$ cat config.mk
export PLATFORM = asap7
export DESIGN_NAME = etapa_ejecucion
export DESIGN_NICKNAME = d
export VERILOG_FILES = /design/src/rtl/etapa_ejecucion_pkg.sv /design/src/rtl/multiplicador_secuencial.sv /design/src/rtl/etapa_ejecucion.sv
export SDC_FILE = /design/constraint.sdc
export NUM_CORES = 1
export LEC_CHECK = 0
export BUFFER_PORTS_ARGS = -buffer_cell BUFx2_ASAP7_75t_R
export CORE_MARGIN = 1
export CORE_UTILIZATION = 69
export CORNER = BC
export CTS_BUF_LIST = BUFx8_ASAP7_75t_R
export CTS_CLUSTER_SIZE = 14
export DETAILED_ROUTE_END_ITERATION = 12
export PLACE_DENSITY = 0.95
export SETUP_SLACK_MARGIN = 20.0
export SYNTH_ARGS = -nofsm -noshare
export SYNTH_HDL_FRONTEND = slang
export SYNTH_SLANG_ARGS = --single-unit
export TNS_END_PERCENT = 30
$ cat constraint.sdc
# times in ps, capacitances in fF
create_clock -name Reloj -period 865 [get_ports Reloj]
set_input_delay 86.5 -clock Reloj [delete_from_list [all_inputs] [get_ports Reloj]]
set_output_delay 86.5 -clock Reloj [all_outputs]
set_load 10 [all_outputs]
$ cat src/rtl/etapa_ejecucion_pkg.sv
// etapa_ejecucion_pkg: opcodes, FSM state encoding and default data width for the execution stage
package etapa_ejecucion_pkg;
  localparam int ANCHO_DEF = 16;
  localparam logic [2:0] OP_SUMA  = 3'd0;
  localparam logic [2:0] OP_RESTA = 3'd1;
  localparam logic [2:0] OP_AND   = 3'd2;
  localparam logic [2:0] OP_OR    = 3'd3;
  localparam logic [2:0] OP_XOR   = 3'd4;
  localparam logic [2:0] OP_SHL   = 3'd5;
  localparam logic [2:0] OP_SHR   = 3'd6;
  localparam logic [2:0] OP_MULT  = 3'd7;
  localparam logic [1:0] REPOSO    = 2'd0;
  localparam logic [1:0] LECTURA   = 2'd1;
  localparam logic [1:0] CALCULO   = 2'd2;
  localparam logic [1:0] ESCRITURA = 2'd3;
endpackage

$ cat src/rtl/multiplicador_secuencial.sv
// multiplicador_secuencial: unsigned shift-add multiplier (clk, rst, start, a, b -> done pulse, producto), first bit folded into the start edge
module multiplicador_secuencial
  import etapa_ejecucion_pkg::*;
#(
  parameter int ANCHO  = ANCHO_DEF,
  parameter int CICLOS = ANCHO
) (
  input  logic                 clk,
  input  logic                 rst,
  input  logic                 start,
  input  logic [ANCHO-1:0]     a,
  input  logic [ANCHO-1:0]     b,
  output logic                 done,
  output logic [2*ANCHO-1:0]   producto
);
  localparam int CW = $clog2(CICLOS);
  logic [2*ANCHO-1:0] mcand;
  logic [ANCHO-1:0]   mplier;
  logic [CW-1:0]      cnt;
  logic               busy;
  always_ff @(posedge clk) begin
    if (rst) begin
      busy     <= 1'b0;
      done     <= 1'b0;
      cnt      <= '0;
      mcand    <= '0;
      mplier   <= '0;
      producto <= '0;
    end else if (start) begin
      mcand    <= {{ANCHO{1'b0}}, a} << 1;
      mplier   <= b >> 1;
      producto <= b[0] ? {{ANCHO{1'b0}}, a} : '0;
      cnt      <= CW'(1);
      busy     <= 1'b1;
      done     <= 1'b0;
    end else begin
      done <= busy && cnt == CW'(CICLOS - 1);
      if (busy) begin
        producto <= producto + (mplier[0] ? mcand : '0);
        mcand    <= mcand << 1;
        mplier   <= mplier >> 1;
        cnt      <= cnt + CW'(1);
        busy     <= cnt != CW'(CICLOS - 1);
      end
    end
  end
endmodule

$ cat src/rtl/etapa_ejecucion.sv
// etapa_ejecucion: read-compute-writeback stage for the 8x16 register bank (bank read addrs/data in, write port and flags out)
module etapa_ejecucion
  import etapa_ejecucion_pkg::*;
#(
  parameter int ANCHO       = ANCHO_DEF,
  parameter int CICLOS_MULT = ANCHO
) (
  input  logic             Reloj,
  input  logic             Reiniciar,
  input  logic             Inicio,
  input  logic [2:0]       Operacion,
  input  logic [2:0]       DirFuenteA,
  input  logic [2:0]       DirFuenteB,
  input  logic [2:0]       DirDestino,
  input  logic [ANCHO-1:0] RtaA,
  input  logic [ANCHO-1:0] RtaB,
  output logic [2:0]       DireccionA,
  output logic [2:0]       DireccionB,
  output logic [ANCHO-1:0] Tupla,
  output logic [2:0]       DireccionEscritura,
  output logic             Habilitar,
  output logic             Ocupado,
  output logic             Listo,
  output logic             Acarreo,
  output logic             Cero
);
  localparam int SW = $clog2(ANCHO);
  logic [1:0]         estado;
  logic [2:0]         op;
  logic [ANCHO-1:0]   opa, opb, alu_r;
  logic [ANCHO:0]     suma, resta;
  logic               alu_c, acarreo_pend, mult_done;
  logic [2*ANCHO-1:0] producto;
  assign Ocupado   = estado != REPOSO;
  assign Habilitar = estado == ESCRITURA;
  assign Listo     = estado == ESCRITURA;
  assign suma  = {1'b0, opa} + {1'b0, opb};
  assign resta = {1'b0, opa} - {1'b0, opb};
  always_comb begin
    alu_r = '0;
    alu_c = 1'b0;
    case (op)
      OP_SUMA:  {alu_c, alu_r} = suma;
      OP_RESTA: {alu_c, alu_r} = resta;
      OP_AND:   alu_r = opa & opb;
      OP_OR:    alu_r = opa | opb;
      OP_XOR:   alu_r = opa ^ opb;
      OP_SHL:   alu_r = opa << opb[SW-1:0];
      OP_SHR:   alu_r = opa >> opb[SW-1:0];
      default:  alu_r = '0;
    endcase
  end
  // The multiplier loads straight from the bank on the LECTURA->CALCULO edge so its
  // 16 iterations fill exactly the 16 CALCULO cycles.
  multiplicador_secuencial #(.ANCHO(ANCHO), .CICLOS(CICLOS_MULT)) u_mult (
    .clk      (Reloj),
    .rst      (Reiniciar),
    .start    (estado == LECTURA && op == OP_MULT),
    .a        (RtaA),
    .b        (RtaB),
    .done     (mult_done),
    .producto (producto)
  );
  always_ff @(posedge Reloj) begin
    if (Reiniciar) begin
      estado             <= REPOSO;
      op                 <= '0;
      DireccionA         <= '0;
      DireccionB         <= '0;
      DireccionEscritura <= '0;
      opa                <= '0;
      opb                <= '0;
      Tupla              <= '0;
      acarreo_pend       <= 1'b0;
      Acarreo            <= 1'b0;
      Cero               <= 1'b0;
    end else begin
      case (estado)
        REPOSO: if (Inicio) begin
          op                 <= Operacion;
          DireccionA         <= DirFuenteA;
          DireccionB         <= DirFuenteB;
          DireccionEscritura <= DirDestino;
          estado             <= LECTURA;
        end
        LECTURA: begin
          opa    <= RtaA;
          opb    <= RtaB;
          estado <= CALCULO;
        end
        CALCULO: if (op != OP_MULT || mult_done) begin
          Tupla        <= op == OP_MULT ? producto[ANCHO-1:0] : alu_r;
          acarreo_pend <= op == OP_MULT ? |producto[2*ANCHO-1:ANCHO] : alu_c;
          estado       <= ESCRITURA;
        end
        ESCRITURA: begin
          Acarreo <= acarreo_pend;
          Cero    <= Tupla == '0;
          estado  <= REPOSO;
        end
      endcase
    end
  end
endmodule

$ cat asap7_excerpts/config.mk
# Excerpt of asap7/config.mk
# The design's config.mk overrides what is set with ?=.
export DONT_USE_CELLS          = *x1p*_ASAP7* *xp*_ASAP7*
export DONT_USE_CELLS          += SDF* ICG*
export IO_PLACER_H             ?= M4
export IO_PLACER_V             ?= M5
export PLACE_DENSITY ?= 0.60
export MIN_ROUTING_LAYER       ?= M2
export MIN_CLK_ROUTING_LAYER   ?= M4
export MAX_ROUTING_LAYER       ?= M7
$ cat asap7_excerpts/tech.lef
# Excerpt of asap7/lef/asap7_tech_1x_201209.lef
LAYER M1
  TYPE ROUTING ;
  DIRECTION VERTICAL ;
  PITCH 0.036 ;
  WIDTH 0.018 ;
END M1
LAYER M2
  TYPE ROUTING ;
  DIRECTION HORIZONTAL ;
  WIDTH 0.018 ;
  PITCH 0.045 0.036 ;
END M2
LAYER M3
  TYPE ROUTING ;
  DIRECTION VERTICAL ;
  PITCH 0.036 ;
  WIDTH 0.018 ;
END M3
LAYER M4
  TYPE ROUTING ;
  DIRECTION HORIZONTAL ;
  PITCH 0.048 ;
  WIDTH 0.024 ;
END M4
LAYER M5
  TYPE ROUTING ;
  DIRECTION VERTICAL ;
  PITCH 0.048 ;
  WIDTH 0.024 ;
END M5
LAYER M6
  TYPE ROUTING ;
  DIRECTION HORIZONTAL ;
  PITCH 0.064 ;
  WIDTH 0.032 ;
END M6
LAYER M7
  TYPE ROUTING ;
  DIRECTION VERTICAL ;
  PITCH 0.064 ;
  WIDTH 0.032 ;
  TYPE ROUTING ;
  DIRECTION VERTICAL ;
END M7
# Excerpt of asap7/lef/asap7sc7p5t_28_R_1x_220121a.lef
SITE asap7sc7p5t
  CLASS CORE ;
  SIZE 0.054 BY 0.270 ;
END asap7sc7p5t
$ cat asap7_excerpts/setRC.tcl
# Excerpt of asap7/setRC.tcl
# kohm/um and fF/um, for estimates until the routed wires are extracted.
set_layer_rc -layer M2 -resistance 4.62311E-02 -capacitance 1.84542E-01
set_layer_rc -layer M3 -resistance 3.63251E-02 -capacitance 1.53955E-01
set_layer_rc -layer M4 -resistance 2.03083E-02 -capacitance 1.89434E-01
set_layer_rc -layer M5 -resistance 1.93005E-02 -capacitance 1.71593E-01
set_layer_rc -layer M6 -resistance 1.18619E-02 -capacitance 1.76146E-01
set_layer_rc -layer M7 -resistance 1.25311E-02 -capacitance 1.47030E-01
set_wire_rc -signal -resistance 3.23151E-02 -capacitance 1.73323E-01
set_wire_rc -clock -resistance 5.13971E-02 -capacitance 1.44549E-01
$ cat asap7_excerpts/cells.lib
/* An excerpt, not the whole library; the values are those that the flow read. Cells: for some kinds
   of gate, the type with the most instances after synthesis (run 1). Some cells of the worst setup
   path after layout (run 1) are included. Delay tables are given for some arcs of that path. Of an
   arc's conditions, only those that set its delay on the path are kept. The other tables are
   samples, cut to their first index points. All files have the units and conditions of the first.
   Everything else is left out. */
/* asap7/lib/NLDM/asap7sc7p5t_AO_RVT_FF_nldm_211120.lib.gz */
library (asap7sc7p5t_AO_RVT_FF_nldm_211120) {
  delay_model : table_lookup;
  capacitive_load_unit (1,ff);
  leakage_power_unit : "1pW";
  time_unit : "1ps";
  voltage_unit : "1V";
  input_threshold_pct_fall : 50;
  input_threshold_pct_rise : 50;
  nom_temperature : 0;
  nom_voltage : 0.77;
  output_threshold_pct_fall : 50;
  output_threshold_pct_rise : 50;
  slew_lower_threshold_pct_fall : 10;
  slew_lower_threshold_pct_rise : 10;
  slew_upper_threshold_pct_fall : 90;
  slew_upper_threshold_pct_rise : 90;
  operating_conditions (PVT_0P77V_0C) {
    process : 1;
    temperature : 0;
    voltage : 0.77;
  }
  power_lut_template (power_template_7x7_x1) {
    variable_1 : input_transition_time;
    variable_2 : total_output_net_capacitance;
  }
  cell (AO21x1_ASAP7_75t_R) {
    area : 0.08748;
    leakage_power () {
      value : 82.0151;
    }
    pin (Y) {
      direction : output;
      function : "(A1 * A2) + (B)";
      max_capacitance : 46.08;
      internal_power () {
        related_pin : "B";
        when : "(!A1 * !A2)";
        rise_power (power_template_7x7_x1) {
          index_1 ("5, 10, 20");
          index_2 ("0.72, 1.44");
          values ( \
            "0.124563, 0.130423", \
            "0.118582, 0.123404", \
            "0.11508, 0.119451" \
          );
        }
      }
    }
    pin (A1) {
      direction : input;
      capacitance : 0.620008;
    }
    pin (A2) {
      direction : input;
      capacitance : 0.634173;
    }
    pin (B) {
      direction : input;
      capacitance : 0.634463;
    }
  }
}
/* asap7/lib/NLDM/asap7sc7p5t_INVBUF_RVT_FF_nldm_220122.lib.gz */
library (asap7sc7p5t_INVBUF_RVT_FF_nldm_211120) {
  power_lut_template (power_template_7x7_x1) {
    variable_1 : input_transition_time;
    variable_2 : total_output_net_capacitance;
  }
  cell (BUFx2_ASAP7_75t_R) {
    area : 0.0729;
    leakage_power () {
      value : 86.9786;
    }
    pin (Y) {
      direction : output;
      function : "A";
      max_capacitance : 92.16;
      internal_power () {
        related_pin : "A";
        rise_power (power_template_7x7_x1) {
          index_1 ("5, 10");
          index_2 ("1.44, 2.88, 5.76");
          values ( \
            "0.225307, 0.235589, 0.246502", \
            "0.218563, 0.227516, 0.237905" \
          );
        }
      }
    }
    pin (A) {
      direction : input;
      capacitance : 0.577042;
    }
  }
  cell (INVx1_ASAP7_75t_R) {
    area : 0.04374;
    leakage_power () {
      value : 32.6162;
    }
    pin (Y) {
      direction : output;
      function : "!A";
      max_capacitance : 46.08;
    }
    pin (A) {
      direction : input;
      capacitance : 0.683716;
    }
  }
}
/* asap7/lib/NLDM/asap7sc7p5t_SIMPLE_RVT_FF_nldm_211120.lib.gz */
library (asap7sc7p5t_SIMPLE_RVT_FF_nldm_250407) {
  lu_table_template (delay_template_7x7) {
    variable_1 : input_net_transition;
    variable_2 : total_output_net_capacitance;
  }
  cell (FAx1_ASAP7_75t_R) {
    area : 0.20412;
    pin (CON) {
      direction : output;
      function : "(!A * !B) + (!A * !CI) + (!B * !CI)";
      max_capacitance : 46.08;
      timing () {
        related_pin : "CI";
        timing_sense : negative_unate;
        timing_type : combinational;
        when : "(!A * B)";
        cell_rise (delay_template_7x7) {
          index_1 ("5, 10, 20, 40, 80, 160, 320");
          index_2 ("0.72, 1.44, 2.88, 5.76, 11.52, 23.04, 46.08");
          values ( \
            "13.4748, 17.357, 24.9282, 39.8634, 69.5852, 128.93, 247.564", \
            "14.9002, 18.8075, 26.4331, 41.4159, 71.1427, 130.533, 249.192", \
            "17.9819, 21.8717, 29.5052, 44.5427, 74.3594, 133.754, 252.422", \
            "23.0376, 27.7676, 35.8551, 50.8996, 80.7694, 140.195, 258.893", \
            "29.8491, 36.0523, 46.5197, 63.7903, 93.7402, 153.196, 271.911", \
            "39.5308, 47.439, 60.9668, 83.2717, 119.301, 179.353, 298.026", \
            "53.6574, 63.7387, 81.1901, 110.409, 157.159, 230.078, 350.627" \
          );
        }
      }
    }
    pin (SN) {
      direction : output;
      function : "(A * B * !CI) + (A * !B * CI) + (!A * B * CI) + (!A * !B * !CI)";
      max_capacitance : 46.08;
    }
    pin (A) {
      direction : input;
      capacitance : 2.04328;
    }
    pin (B) {
      direction : input;
      capacitance : 2.24198;
    }
    pin (CI) {
      direction : input;
      capacitance : 1.65129;
    }
  }
  cell (XOR2x2_ASAP7_75t_R) {
    area : 0.16038;
    pin (Y) {
      direction : output;
      function : "(A * !B) + (!A * B)";
      max_capacitance : 92.16;
      timing () {
        related_pin : "B";
        timing_sense : non_unate;
        timing_type : combinational;
        cell_rise (delay_template_7x7) {
          index_1 ("5, 10, 20, 40, 80, 160, 320");
          index_2 ("1.44, 2.88, 5.76, 11.52, 23.04, 46.08, 92.16");
          values ( \
            "23.7563, 26.3745, 30.8549, 38.8895, 54.2573, 84.6917, 145.422", \
            "25.3921, 28.0178, 32.4869, 40.5247, 55.8974, 86.3347, 147.082", \
            "28.3523, 30.9757, 35.4471, 43.4804, 58.8523, 89.293, 150.045", \
            "32.7811, 35.3928, 39.8584, 47.8967, 63.2699, 93.7107, 154.458", \
            "39.2371, 41.8523, 46.3264, 54.3679, 69.7531, 100.177, 160.907", \
            "48.7828, 51.403, 55.8866, 63.9474, 79.327, 109.777, 170.522", \
            "63.5591, 66.2051, 70.6985, 78.7952, 94.2042, 124.651, 185.44" \
          );
        }
      }
    }
    pin (A) {
      direction : input;
      capacitance : 0.995826;
    }
    pin (B) {
      direction : input;
      capacitance : 1.08174;
    }
  }
}
/* asap7/lib/NLDM/asap7sc7p5t_SEQ_RVT_FF_nldm_220123.lib */
library (asap7sc7p5t_SEQ_RVT_FF_nldm_220123) {
  lu_table_template (delay_template_7x7) {
    variable_1 : input_net_transition;
    variable_2 : total_output_net_capacitance;
  }
  cell (DFFHQNx1_ASAP7_75t_R) {
    area : 0.2916;
    pin (QN) {
      direction : output;
      function : "IQN";
      max_capacitance : 46.08;
      timing () {
        related_pin : "CLK";
        timing_sense : non_unate;
        timing_type : rising_edge;
        cell_rise (delay_template_7x7) {
          index_1 ("5, 10, 20, 40, 80, 160, 320");
          index_2 ("0.72, 1.44, 2.88, 5.76, 11.52, 23.04, 46.08");
          values ( \
            "33.7549, 37.0862, 42.5329, 51.6495, 67.6078, 98.0141, 158.312", \
            "35.3278, 38.6193, 44.0722, 53.2093, 69.1807, 99.5755, 159.863", \
            "37.8917, 41.225, 46.6707, 55.7888, 71.7458, 102.15, 162.447", \
            "41.5975, 44.9369, 50.3807, 59.4977, 75.4545, 105.863, 166.15", \
            "46.4214, 49.7606, 55.2055, 64.3239, 80.2705, 110.691, 170.977", \
            "52.6827, 56.0193, 61.4665, 70.5944, 86.5556, 116.977, 177.287", \
            "60.1412, 63.481, 68.9239, 78.0464, 94.0076, 124.42, 184.711" \
          );
        }
      }
    }
    pin (CLK) {
      direction : input;
      capacitance : 0.52201;
    }
    pin (D) {
      direction : input;
      capacitance : 0.62135;
    }
    ff (IQN,IQNN) {
      clocked_on : "CLK";
      next_state : "!D";
    }
  }
}
The excerpt's cells in the synthesized netlist (run 1)
- cells by type (library cell ; count ; area (um2)):
    BUFx2 ; 162 ; 11.810
    INVx1 ; 159 ; 6.955
    AO21x1 ; 158 ; 13.822
    DFFHQNx1 ; 149 ; 43.448
    XOR2x2 ; 17 ; 2.726
    FAx1 ; 2 ; 0.408
    other types (37) ; 1104 ; 122.632
    all cells ; 1751 ; 201.802

Cell delays on the worst setup path of the routed design (run 1)
Loads are pin plus wire capacitance. Wire resistance can move a delay away from a plain table lookup.
- path type: flip-flop to flip-flop
- launch clock arrival: 48.6 ps
- arcs (library cell ; timing arc ; edges ; wire delay to the input (ps) ; input transition (ps) ; load (fF) ; cell delay (ps) ; output arrival (ps)):
    DFFHQNx1 ; CLK->QN ; rise->rise ; 0.0 ; 14.7 ; 39.46 ; 137.4 ; 186.0
    INVx1 ; A->Y ; rise->fall ; 4.9 ; 254.9 ; 20.70 ; 112.5 ; 303.4
    NAND2x1 ; A->Y ; fall->rise ; 4.1 ; 169.5 ; 3.58 ; 51.2 ; 358.8
    INVx1 ; A->Y ; rise->fall ; 0.3 ; 57.6 ; 1.72 ; 15.8 ; 374.8
    FAx1 ; CI->CON ; fall->rise ; 0.1 ; 20.7 ; 2.61 ; 28.3 ; 403.2
    MAJx2 ; C->Y ; rise->rise ; 0.1 ; 64.8 ; 1.67 ; 26.0 ; 429.3
    AO221x1 ; B2->Y ; rise->rise ; 0.2 ; 12.3 ; 1.42 ; 20.6 ; 450.1
    AND3x1 ; B->Y ; rise->rise ; 0.1 ; 14.3 ; 2.15 ; 23.2 ; 473.4
    AO221x1 ; A1->Y ; rise->rise ; 0.3 ; 17.8 ; 1.94 ; 27.6 ; 501.3
    AND2x2 ; B->Y ; rise->rise ; 0.1 ; 16.9 ; 2.23 ; 19.1 ; 520.5
    AO21x1 ; A2->Y ; rise->rise ; 0.2 ; 11.2 ; 2.49 ; 19.2 ; 540.0
    XOR2x2 ; B->Y ; rise->rise ; 0.2 ; 18.5 ; 0.95 ; 27.0 ; 567.2
    AO21x1 ; A2->Y ; rise->rise ; 0.1 ; 7.6 ; 0.96 ; 13.8 ; 581.1
    OA211x2 ; B->Y ; rise->rise ; 0.2 ; 10.3 ; 0.96 ; 20.1 ; 601.4
- arrival: 601.4 ps
- data required time: 908.0 ps
- setup slack: 306.6 ps

==> results.cfg, run 1 <==
[timing]
hold_viol_final = 0
tightest_slew_ps = 260.5
slew_headroom_pct = 18.61
finalSetupViolations = 0
rsz0062_at_grt = no
skew_ps = 7.126
fin_crit_ps = 558.4
slew_violations = 0
timing.final.crit_share_pct = 64.56
fmax_ghz = 1.791
setup-tns-final_ps = 0

[yosys]
syn_area_per_cell_um2 = 0.1152
synth_comb_area_leader = compound AO/OA/AOI/OAI gates
ys_warn_count = 1
synth_xor_area_share_pct = 7.745
ys_ff_latch = 149
synthCells = 1751
syn_nets = 1800
synth_ff_type = DFFHQNx1
synth-compound-area-share_pct = 32.93
syn-cell-area_um2 = 201.8
synth_seq_area_share_pct = 21.53
synthSimpleGateAreaFrac_pct = 24.50
synth-async-reset-ratio_pct = 0
post_synth_num_cell_types = 43
synth-adder-area-share_pct = 3.388

[global_routing]
grt_max_degree = 111
grt_util_all_layers_pct = 15.39
grt_pass1_vias = 14530
grt_overflow_total = 0
grt_first_pass_wirelength_mm = 7.336

[cts]
cts_buffers = 17
clkSlewWorstSetupHoldPaths_ps = 17
cts_tree = built
postCtsResizedCells = 0
cts_max_path_buffers = 2
cts_setup_buffers = 0
htreeDepth = 4
hold_buffers = 0
clock_sinks = 149
root_buffer = BUFx8
clk_latency_ps = 53

[detailed_routing]
firstDrtPassIters = 4
vias = 16770
wl_per_cell_um = 2.644
routed_wl_mm = 4.804
drc = 0
drt_iter0_markers = 685
drtAntennaViolNets = 0
via_per_inst = 9.229

[final_layout]
antenna_cells = 0
nets = 1727
final_cell_mix = 158 x AO21x1, 157 x INVx1, 153 x OA211x2
drive_gt1_share_pct = 42.52
layout_commonest_cell = AO21x1
syn_to_final_growth_pct = 1.264

[die]
rows = 63
die_x_um = 19.10
ios = 77
die-area_um2 = 364.8
die_height_um = 19.10
start_util_pct = 69.52
placeableCoreArea_um2 = 290.3

[worst_hold_path]
hold_path.class = reg2reg

[setup_path]
startpoint_type = register
cp.arrival_ps = 601
cp_max_fo = 48
worstSetupPathType = reg2reg
endpoint_kind = register
crit_required_ps = 908

[pwr]
p_per_area_nw_per_um2 = 3800
power_mw = 0.7765
vdd_drop_max_mv = 1.684
p_leak_nw = 144.3

[place]
portBuffers = 76
place_hpwl_mm = 3.431
place_congestion = 0.6979

[outcome]
status = complete, no violations

[run]
drv_cap = 0
[cells by family after synthesis]
logic type | count (synthesis)
simple gates | 536
compound gates | 586
xor+xnor | 97
buf+inv | 332
flops | 149
fa+ha+maj | 51
[final cells by class]
class                   count  area (um2)
well taps                 126       3.674
fillers                  1287       85.91
clock buffers              17       2.974
clock inverters            15       2.916
multi-input cells        1270       138.4
flip-flops and latches    149       43.46
inverters                 159       6.984
repair buffers             81       5.978
[critical path, stage by stage (launching register included)]
cell and delay (ps):
DFFHQNx1 137, INVx1 113, NAND2x1 51, INVx1 16, FAx1 28, MAJx2 26
AO221x1 21, AND3x1 23, AO221x1 28, AND2x2 19, AO21x1 19, XOR2x2 27
AO21x1 14, OA211x2 20
[flip-flops by register name, summed over array words and instances (netlist names), 2 cells and up]
| register | flops |
|---|---|
| DireccionEscritura | 3 |
| op | 3 |
| Tupla | 16 |
| DireccionB | 3 |
| u_mult.mplier | 15 |
| u_mult.mcand | 31 |
| opa | 16 |
| u_mult.producto | 32 |
| DireccionA | 3 |
| opb | 16 |
| estado | 2 |
| u_mult.cnt | 4 |
[routing by layer]
metal / vias to the layer above / global-route usage [%] / routed length [um]
M7: - / 0 / 0
M6: 0 / 0.1208 / 13
M2: 8760 / 33.07 / 1388
M4: 236 / 3.988 / 752
M1: 6028 / - / -
M3: 1728 / 33.33 / 2470
M5: 18 / 3.879 / 178
[cells in the mapped netlist, drive strengths merged (32+ instances only)]
library cell / n / share of area [%]
NAND2: 136 / 5.9
OA21: 105 / 5.3
AND3: 40 / 1.7
OR3: 63 / 2.7
OA211: 153 / 8.8
XNOR2: 80 / 6.4
AO221: 36 / 2.6
AND2: 96 / 4.2
MAJ: 49 / 3.2
INV: 159 / 3.4
AO21: 158 / 6.8
DFFHQN: 149 / 22
OAI21: 32 / 1.8
OR2: 72 / 3.1
NOR2: 47 / 2.0
BUF: 173 / 6.5
[per-stage QoR]
step                setup slack, ps  std cells  hold WS [ps]  utilization [%]  area (um2)
floorplan                     516.7       1751         42.45                -       201.8
global placement              334.1       1785         46.93            68.37       198.5
detailed placement            319.8       1785         47.83            68.37       198.5
CTS                           320.6       1817         48.29            70.40       204.4
global route                  297.4       1817         50.45            70.40       204.4
finish                        306.6       1817         48.11            70.40       204.4
[final timing paths]
kind / cells after the start / startpoint / end / slack, ps
setup reg to reg: 13 / opb[0] / Tupla[14] / 307
hold / removal: 2 / u_mult.cnt[1] / u_mult.cnt[1] / 48
setup / recovery: 13 / opb[0] / Tupla[14] / 307
hold reg to reg: 2 / u_mult.cnt[1] / u_mult.cnt[1] / 48
[power breakdown]
part           total, mW  internal [mW]  switching [mW]
clock network      0.233          0.104           0.129
logic              0.243          0.118           0.124
registers          0.301          0.274          0.0266
total              0.776          0.497           0.279
Note: power is estimated with default switching activity, not from simulation.
==> run 2, diff against run 1 <==
CORE_UTILIZATION = 64   (was 69)
PLACE_DENSITY = 0.92   (was 0.95)
clock period = 580 ps   (was 865 ps; I/O delays follow)
==> results.cfg, run 2 (synthesis results as in run 1) <==
[detailed_routing]
firstDrtPassIters = 4
drt_iter0_markers = 541
wl_per_cell_um = 2.613
drc = 0
drtAntennaViolNets = 0
vias = 16370
via_per_inst = 8.942
routed_wl_mm = 4.784

[timing]
hold_viol_final = 0
skew_ps = 5.526
tightest_slew_ps = 336.7
fmax_ghz = 2.211
fin_crit_ps = 452.4
slew_violations = 28
setup-tns-final_ps = 0
timing.final.crit_share_pct = 77.99
slew_headroom_pct = -5.234
finalSetupViolations = 0
rsz0062_at_grt = no

[die]
ios = 77
die_x_um = 19.76
die-area_um2 = 390.3
start_util_pct = 64.92
placeableCoreArea_um2 = 310.8
die_height_um = 19.76
rows = 65

[setup_path]
cp.arrival_ps = 494
rrSetupSlack_ps = 128
crit_required_ps = 622
endpoint_kind = register
crit_slowest_cell = OA21x2
cp_max_fo = 108
reg2reg_from = u_mult.mplier[0]
crit_path_frequent_cell = OA211x2
worstSetupPathType = reg2reg
startpoint_type = register
worstReg2RegEnd = u_mult.producto[29]
r2r_cells = 11
path_cells = BUFx6f -> OA21x2 -> OR4x1 -> OR3x1 -> OA211x2 -> OA211x2 -> OA21x2 -> OA211x2 -> XNOR2x1 -> OA22x2 -> OAI21x1
critPathMaxStageDelay_ps = 49

[cts]
clock_sinks = 149
clkSlewWorstSetupHoldPaths_ps = 16
htreeDepth = 4
cts_setup_buffers = 0
cts_buffers = 17
root_buffer = BUFx8
postCtsResizedCells = 0
cts_tree = built
hold_buffers = 0
clk_latency_ps = 52
cts_max_path_buffers = 2

[global_routing]
use_m2_pct = 32.95
grt_max_degree = 109
m3_usage_pct = 30.30
grt_util_all_layers_pct = 14.54
grt_overflow_total = 0
m4_usage_pct = 2.923
grt_pass1_vias = 14290
gr-max-usage-layer = M2
grt_first_pass_wirelength_mm = 7.363

[place]
portBuffers = 76
place_congestion = 0.6872
place_inst = 1799
place_hpwl_mm = 3.473

[final_layout]
regMostFlops = u_mult.producto
layout_commonest_cell = AO21x1
final_cell_mix = 158 x AO21x1, 157 x INVx1, 153 x OA211x2
nets = 1737
reg_top3 = u_mult.producto: 32 flops, u_mult.mcand: 31 flops
drive_gt1_share_pct = 42.86
antenna_cells = 0
layout.cells.non_filler = 1831
syn_to_final_growth_pct = 2.131
largest_reg_flops = 32

[pwr]
p_leak_nw = 145.7
power_mw = 1.165
vdd_drop_max_mv = 2.427
p_per_area_nw_per_um2 = 5653

[outcome]
violations = slew limit
status = finished, violations left

[worst_hold_path]
holdPathEnd = DireccionEscritura[0]
hp-start = DirDestino[0]
hold_path.class = in2reg
whs_path_depth = 2

[run]
drv_cap = 0
run 2: how the worst max path moves through the flow:
stage / startpoint / end / cells past startpoint
6_report: u_mult.mplier[0] / u_mult.producto[29] / 11
2_1_floorplan: opb[1] / Tupla[14] / 13
3_5_place_dp: opb[0] / Tupla[14] / 14
5_1_grt: u_mult.mplier[0] / u_mult.producto[29] / 11
4_1_cts: opb[0] / Tupla[14] / 14
3_3_place_gp: opb[0] / Tupla[14] / 14
run 2: metal layers:
layer / routed length (um) / share of wire [%]
M2: 1472 / 31
M3: 2409 / 50
M4: 698 / 15
M5: 194 / 4.1
M6: 8 / 0.17
M7: 0 / 0
run 2: stage by stage:
stage / utilization, % / hold slack, ps / setup slack, ps / instance area, um2
finish: 66.30 / 25.35 / 127.6 / 206.1
global route: 66.30 / 23.03 / 147.5 / 206.1
CTS: 66.30 / 22.66 / 197.8 / 206.1
detailed placement: 64.18 / 47.51 / 197.6 / 199.5
global placement: 64.18 / 46.97 / 204.0 / 199.5
floorplan: - / 42.45 / 231.7 / 201.8
run 2: final cells by class:
class | instances | area [um2]
Fill cell | 1484 | 104.7
Tap cell | 130 | 3.791
Clock inverter | 15 | 3.616
Sequential cell | 149 | 43.46
Clock buffer | 17 | 2.974
Timing Repair Buffer | 91 | 6.911
Inverter | 159 | 6.984
Multi-Input combinational cell | 1270 | 138.4
run 2: where the power goes:
group / total (mW) / switching, mW / internal (mW)
logic: 0.365 / 0.190 / 0.175
registers: 0.442 / 0.0327 / 0.409
clock network: 0.358 / 0.199 / 0.159
total: 1.17 / 0.422 / 0.743
run 2: critical path, delay by kind of cell, from the launching register on:
family | cells | cell delay, ps
compound gates | 7 | 186
flops | 1 | 45
xor+xnor | 1 | 19
buf+inv | 1 | 25
simple gates | 2 | 61
==> run 3, diff against run 2 <==
CORE_UTILIZATION = 58   (was 64)
PLACE_DENSITY = 0.88   (was 0.92)
clock period = 410 ps   (was 580 ps; I/O delays follow)
==> results.cfg, run 3 (synthesis results as in run 1) <==
[setup_path]
path_buf_inv = 2
cp.arrival_ps = 393
endpoint_kind = register
critPathTopFamily = compound AO/OA/AOI/OAI gates
crit_slowest_cell = DFFHQNx2
critPathMaxStageDelay_ps = 70
path_cells = BUFx6f -> BUFx3 -> OR2x2 -> OA33x2 -> OA21x2 -> AO221x1 -> AO221x1 -> OA211x2 -> XNOR2x1 -> OA22x2 -> OAI21x1
crit_path_frequent_cell = AO221x1
startpoint_type = register
worstSetupPathType = reg2reg
cp_max_fo = 34
crit_required_ps = 446

[cts]
cts_buffers = 17
cts_tree = built
postCtsResizedCells = 0
cts_setup_buffers = 0
hold_buffers = 0
htreeDepth = 4
root_buffer = BUFx8
clk_latency_ps = 51
clock_sinks = 149
clkSlewWorstSetupHoldPaths_ps = 16
cts_max_path_buffers = 2

[worst_hold_path]
hold_path.class = in2reg

[pwr]
p_int_mw = 1.044
p_leak_nw = 146.4
vdd_drop_max_mv = 3.370
switching_power_mw = 0.5735
p_per_area_nw_per_um2 = 7855
switching_share_pct = 35.45
pwr-share-clk_pct = 29.2
combPwrFrac_pct = 32.4
p_seq_share_pct = 38.4

[detailed_routing]
drt_iter0_markers = 625
vias = 16510
drtAntennaViolNets = 0
routed_wl_mm = 4.795
wl_per_cell_um = 2.596
drc = 0
via_per_inst = 8.937
firstDrtPassIters = 4

[timing]
slew_violations = 0
hold_slack_ps = 9.465
hold_viol_final = 0
tightest_slew_ps = 142.1
skew_ps = 4.973
finalSetupViolations = 0
rsz0062_at_grt = no
timing.final.crit_share_pct = 87.04
slew_headroom_pct = 55.59
setup-tns-final_ps = 0
fmax_ghz = 2.802
fin_crit_ps = 356.8

[die]
die-area_um2 = 426.5
rows = 68
start_util_pct = 59.17
placeableCoreArea_um2 = 341.1
die_x_um = 20.65
ios = 77
die_height_um = 20.65

[global_routing]
grt_util_all_layers_pct = 13.15
grt_pass1_vias = 14210
grt_overflow_total = 0
grt_max_degree = 63
grt_first_pass_wirelength_mm = 7.341

[run]
drv_cap = 0

[final_layout]
regMostFlops = u_mult.producto
largest_reg_flops = 32
final_cell_mix = 158 x INVx1, 158 x AO21x1, 153 x OA211x2
fillers = 1658
syn_to_final_growth_pct = 2.059
multi_input_area_um2 = 138.4
seq_area_um2 = 43.46
fin_util_pct = 60.39
layout.cells.non_filler = 1847
nets = 1747
drive_gt1_share_pct = 43.13
reg_top3 = u_mult.producto: 32 flops, u_mult.mcand: 31 flops
antenna_cells = 0

[place]
portBuffers = 76
place_inst = 1815
place_hpwl_mm = 3.541
place_congestion = 0.6798

[outcome]
status = complete, no violations
==> run 3: routing by layer <==
metal / up-vias / track usage (%) / wire [um]
M4: 186 / 2.905 / 719
M1: 6065 / - / -
M2: 8704 / 29.98 / 1503
M7: - / 0 / 0
M6: 0 / 0 / 0
M3: 1550 / 27.08 / 2379
M5: 2 / 3.783 / 193
==> run 3: power by group through the flow <==
stage               sequential (mW)  combinational, mW  clock, mW
finish                        0.621              0.524      0.473
global route                  0.622              0.537      0.489
CTS                           0.621              0.516      0.473
detailed placement            0.639              0.514          0
global placement              0.638              0.510          0
floorplan                     0.612              0.480          0
==> run 3: area by class of cell <==
type	count	area share, %
sequential	149	21.10
multi-input combinational	1270	67.18
clock buffer	17	1.444
timing repair buffer	101	3.809
clock inverter	15	1.147
inverter	159	3.391
tap	136	1.926
==> run 3: final timing paths <==
check                                      start                  end  slack [ps]  depth (start not counted)
worst max-delay path            u_mult.mplier[0]  u_mult.producto[28]          53                         11
worst min-delay path               DirFuenteB[0]        DireccionB[0]           9                          2
worst max register to register  u_mult.mplier[0]  u_mult.producto[28]          53                         11
worst min register to register      acarreo_pend         acarreo_pend          44                          1
==> run 3: per-stage QoR <==
stage               area [um2]  power [mW]  worst slack [ps]
finish                   206.0       1.618             53.16
global route             206.0       1.648             48.90
CTS                      206.0       1.609             59.76
detailed placement       200.6       1.153             55.87
global placement         200.6       1.148             58.77
floorplan                201.8       1.092             61.65
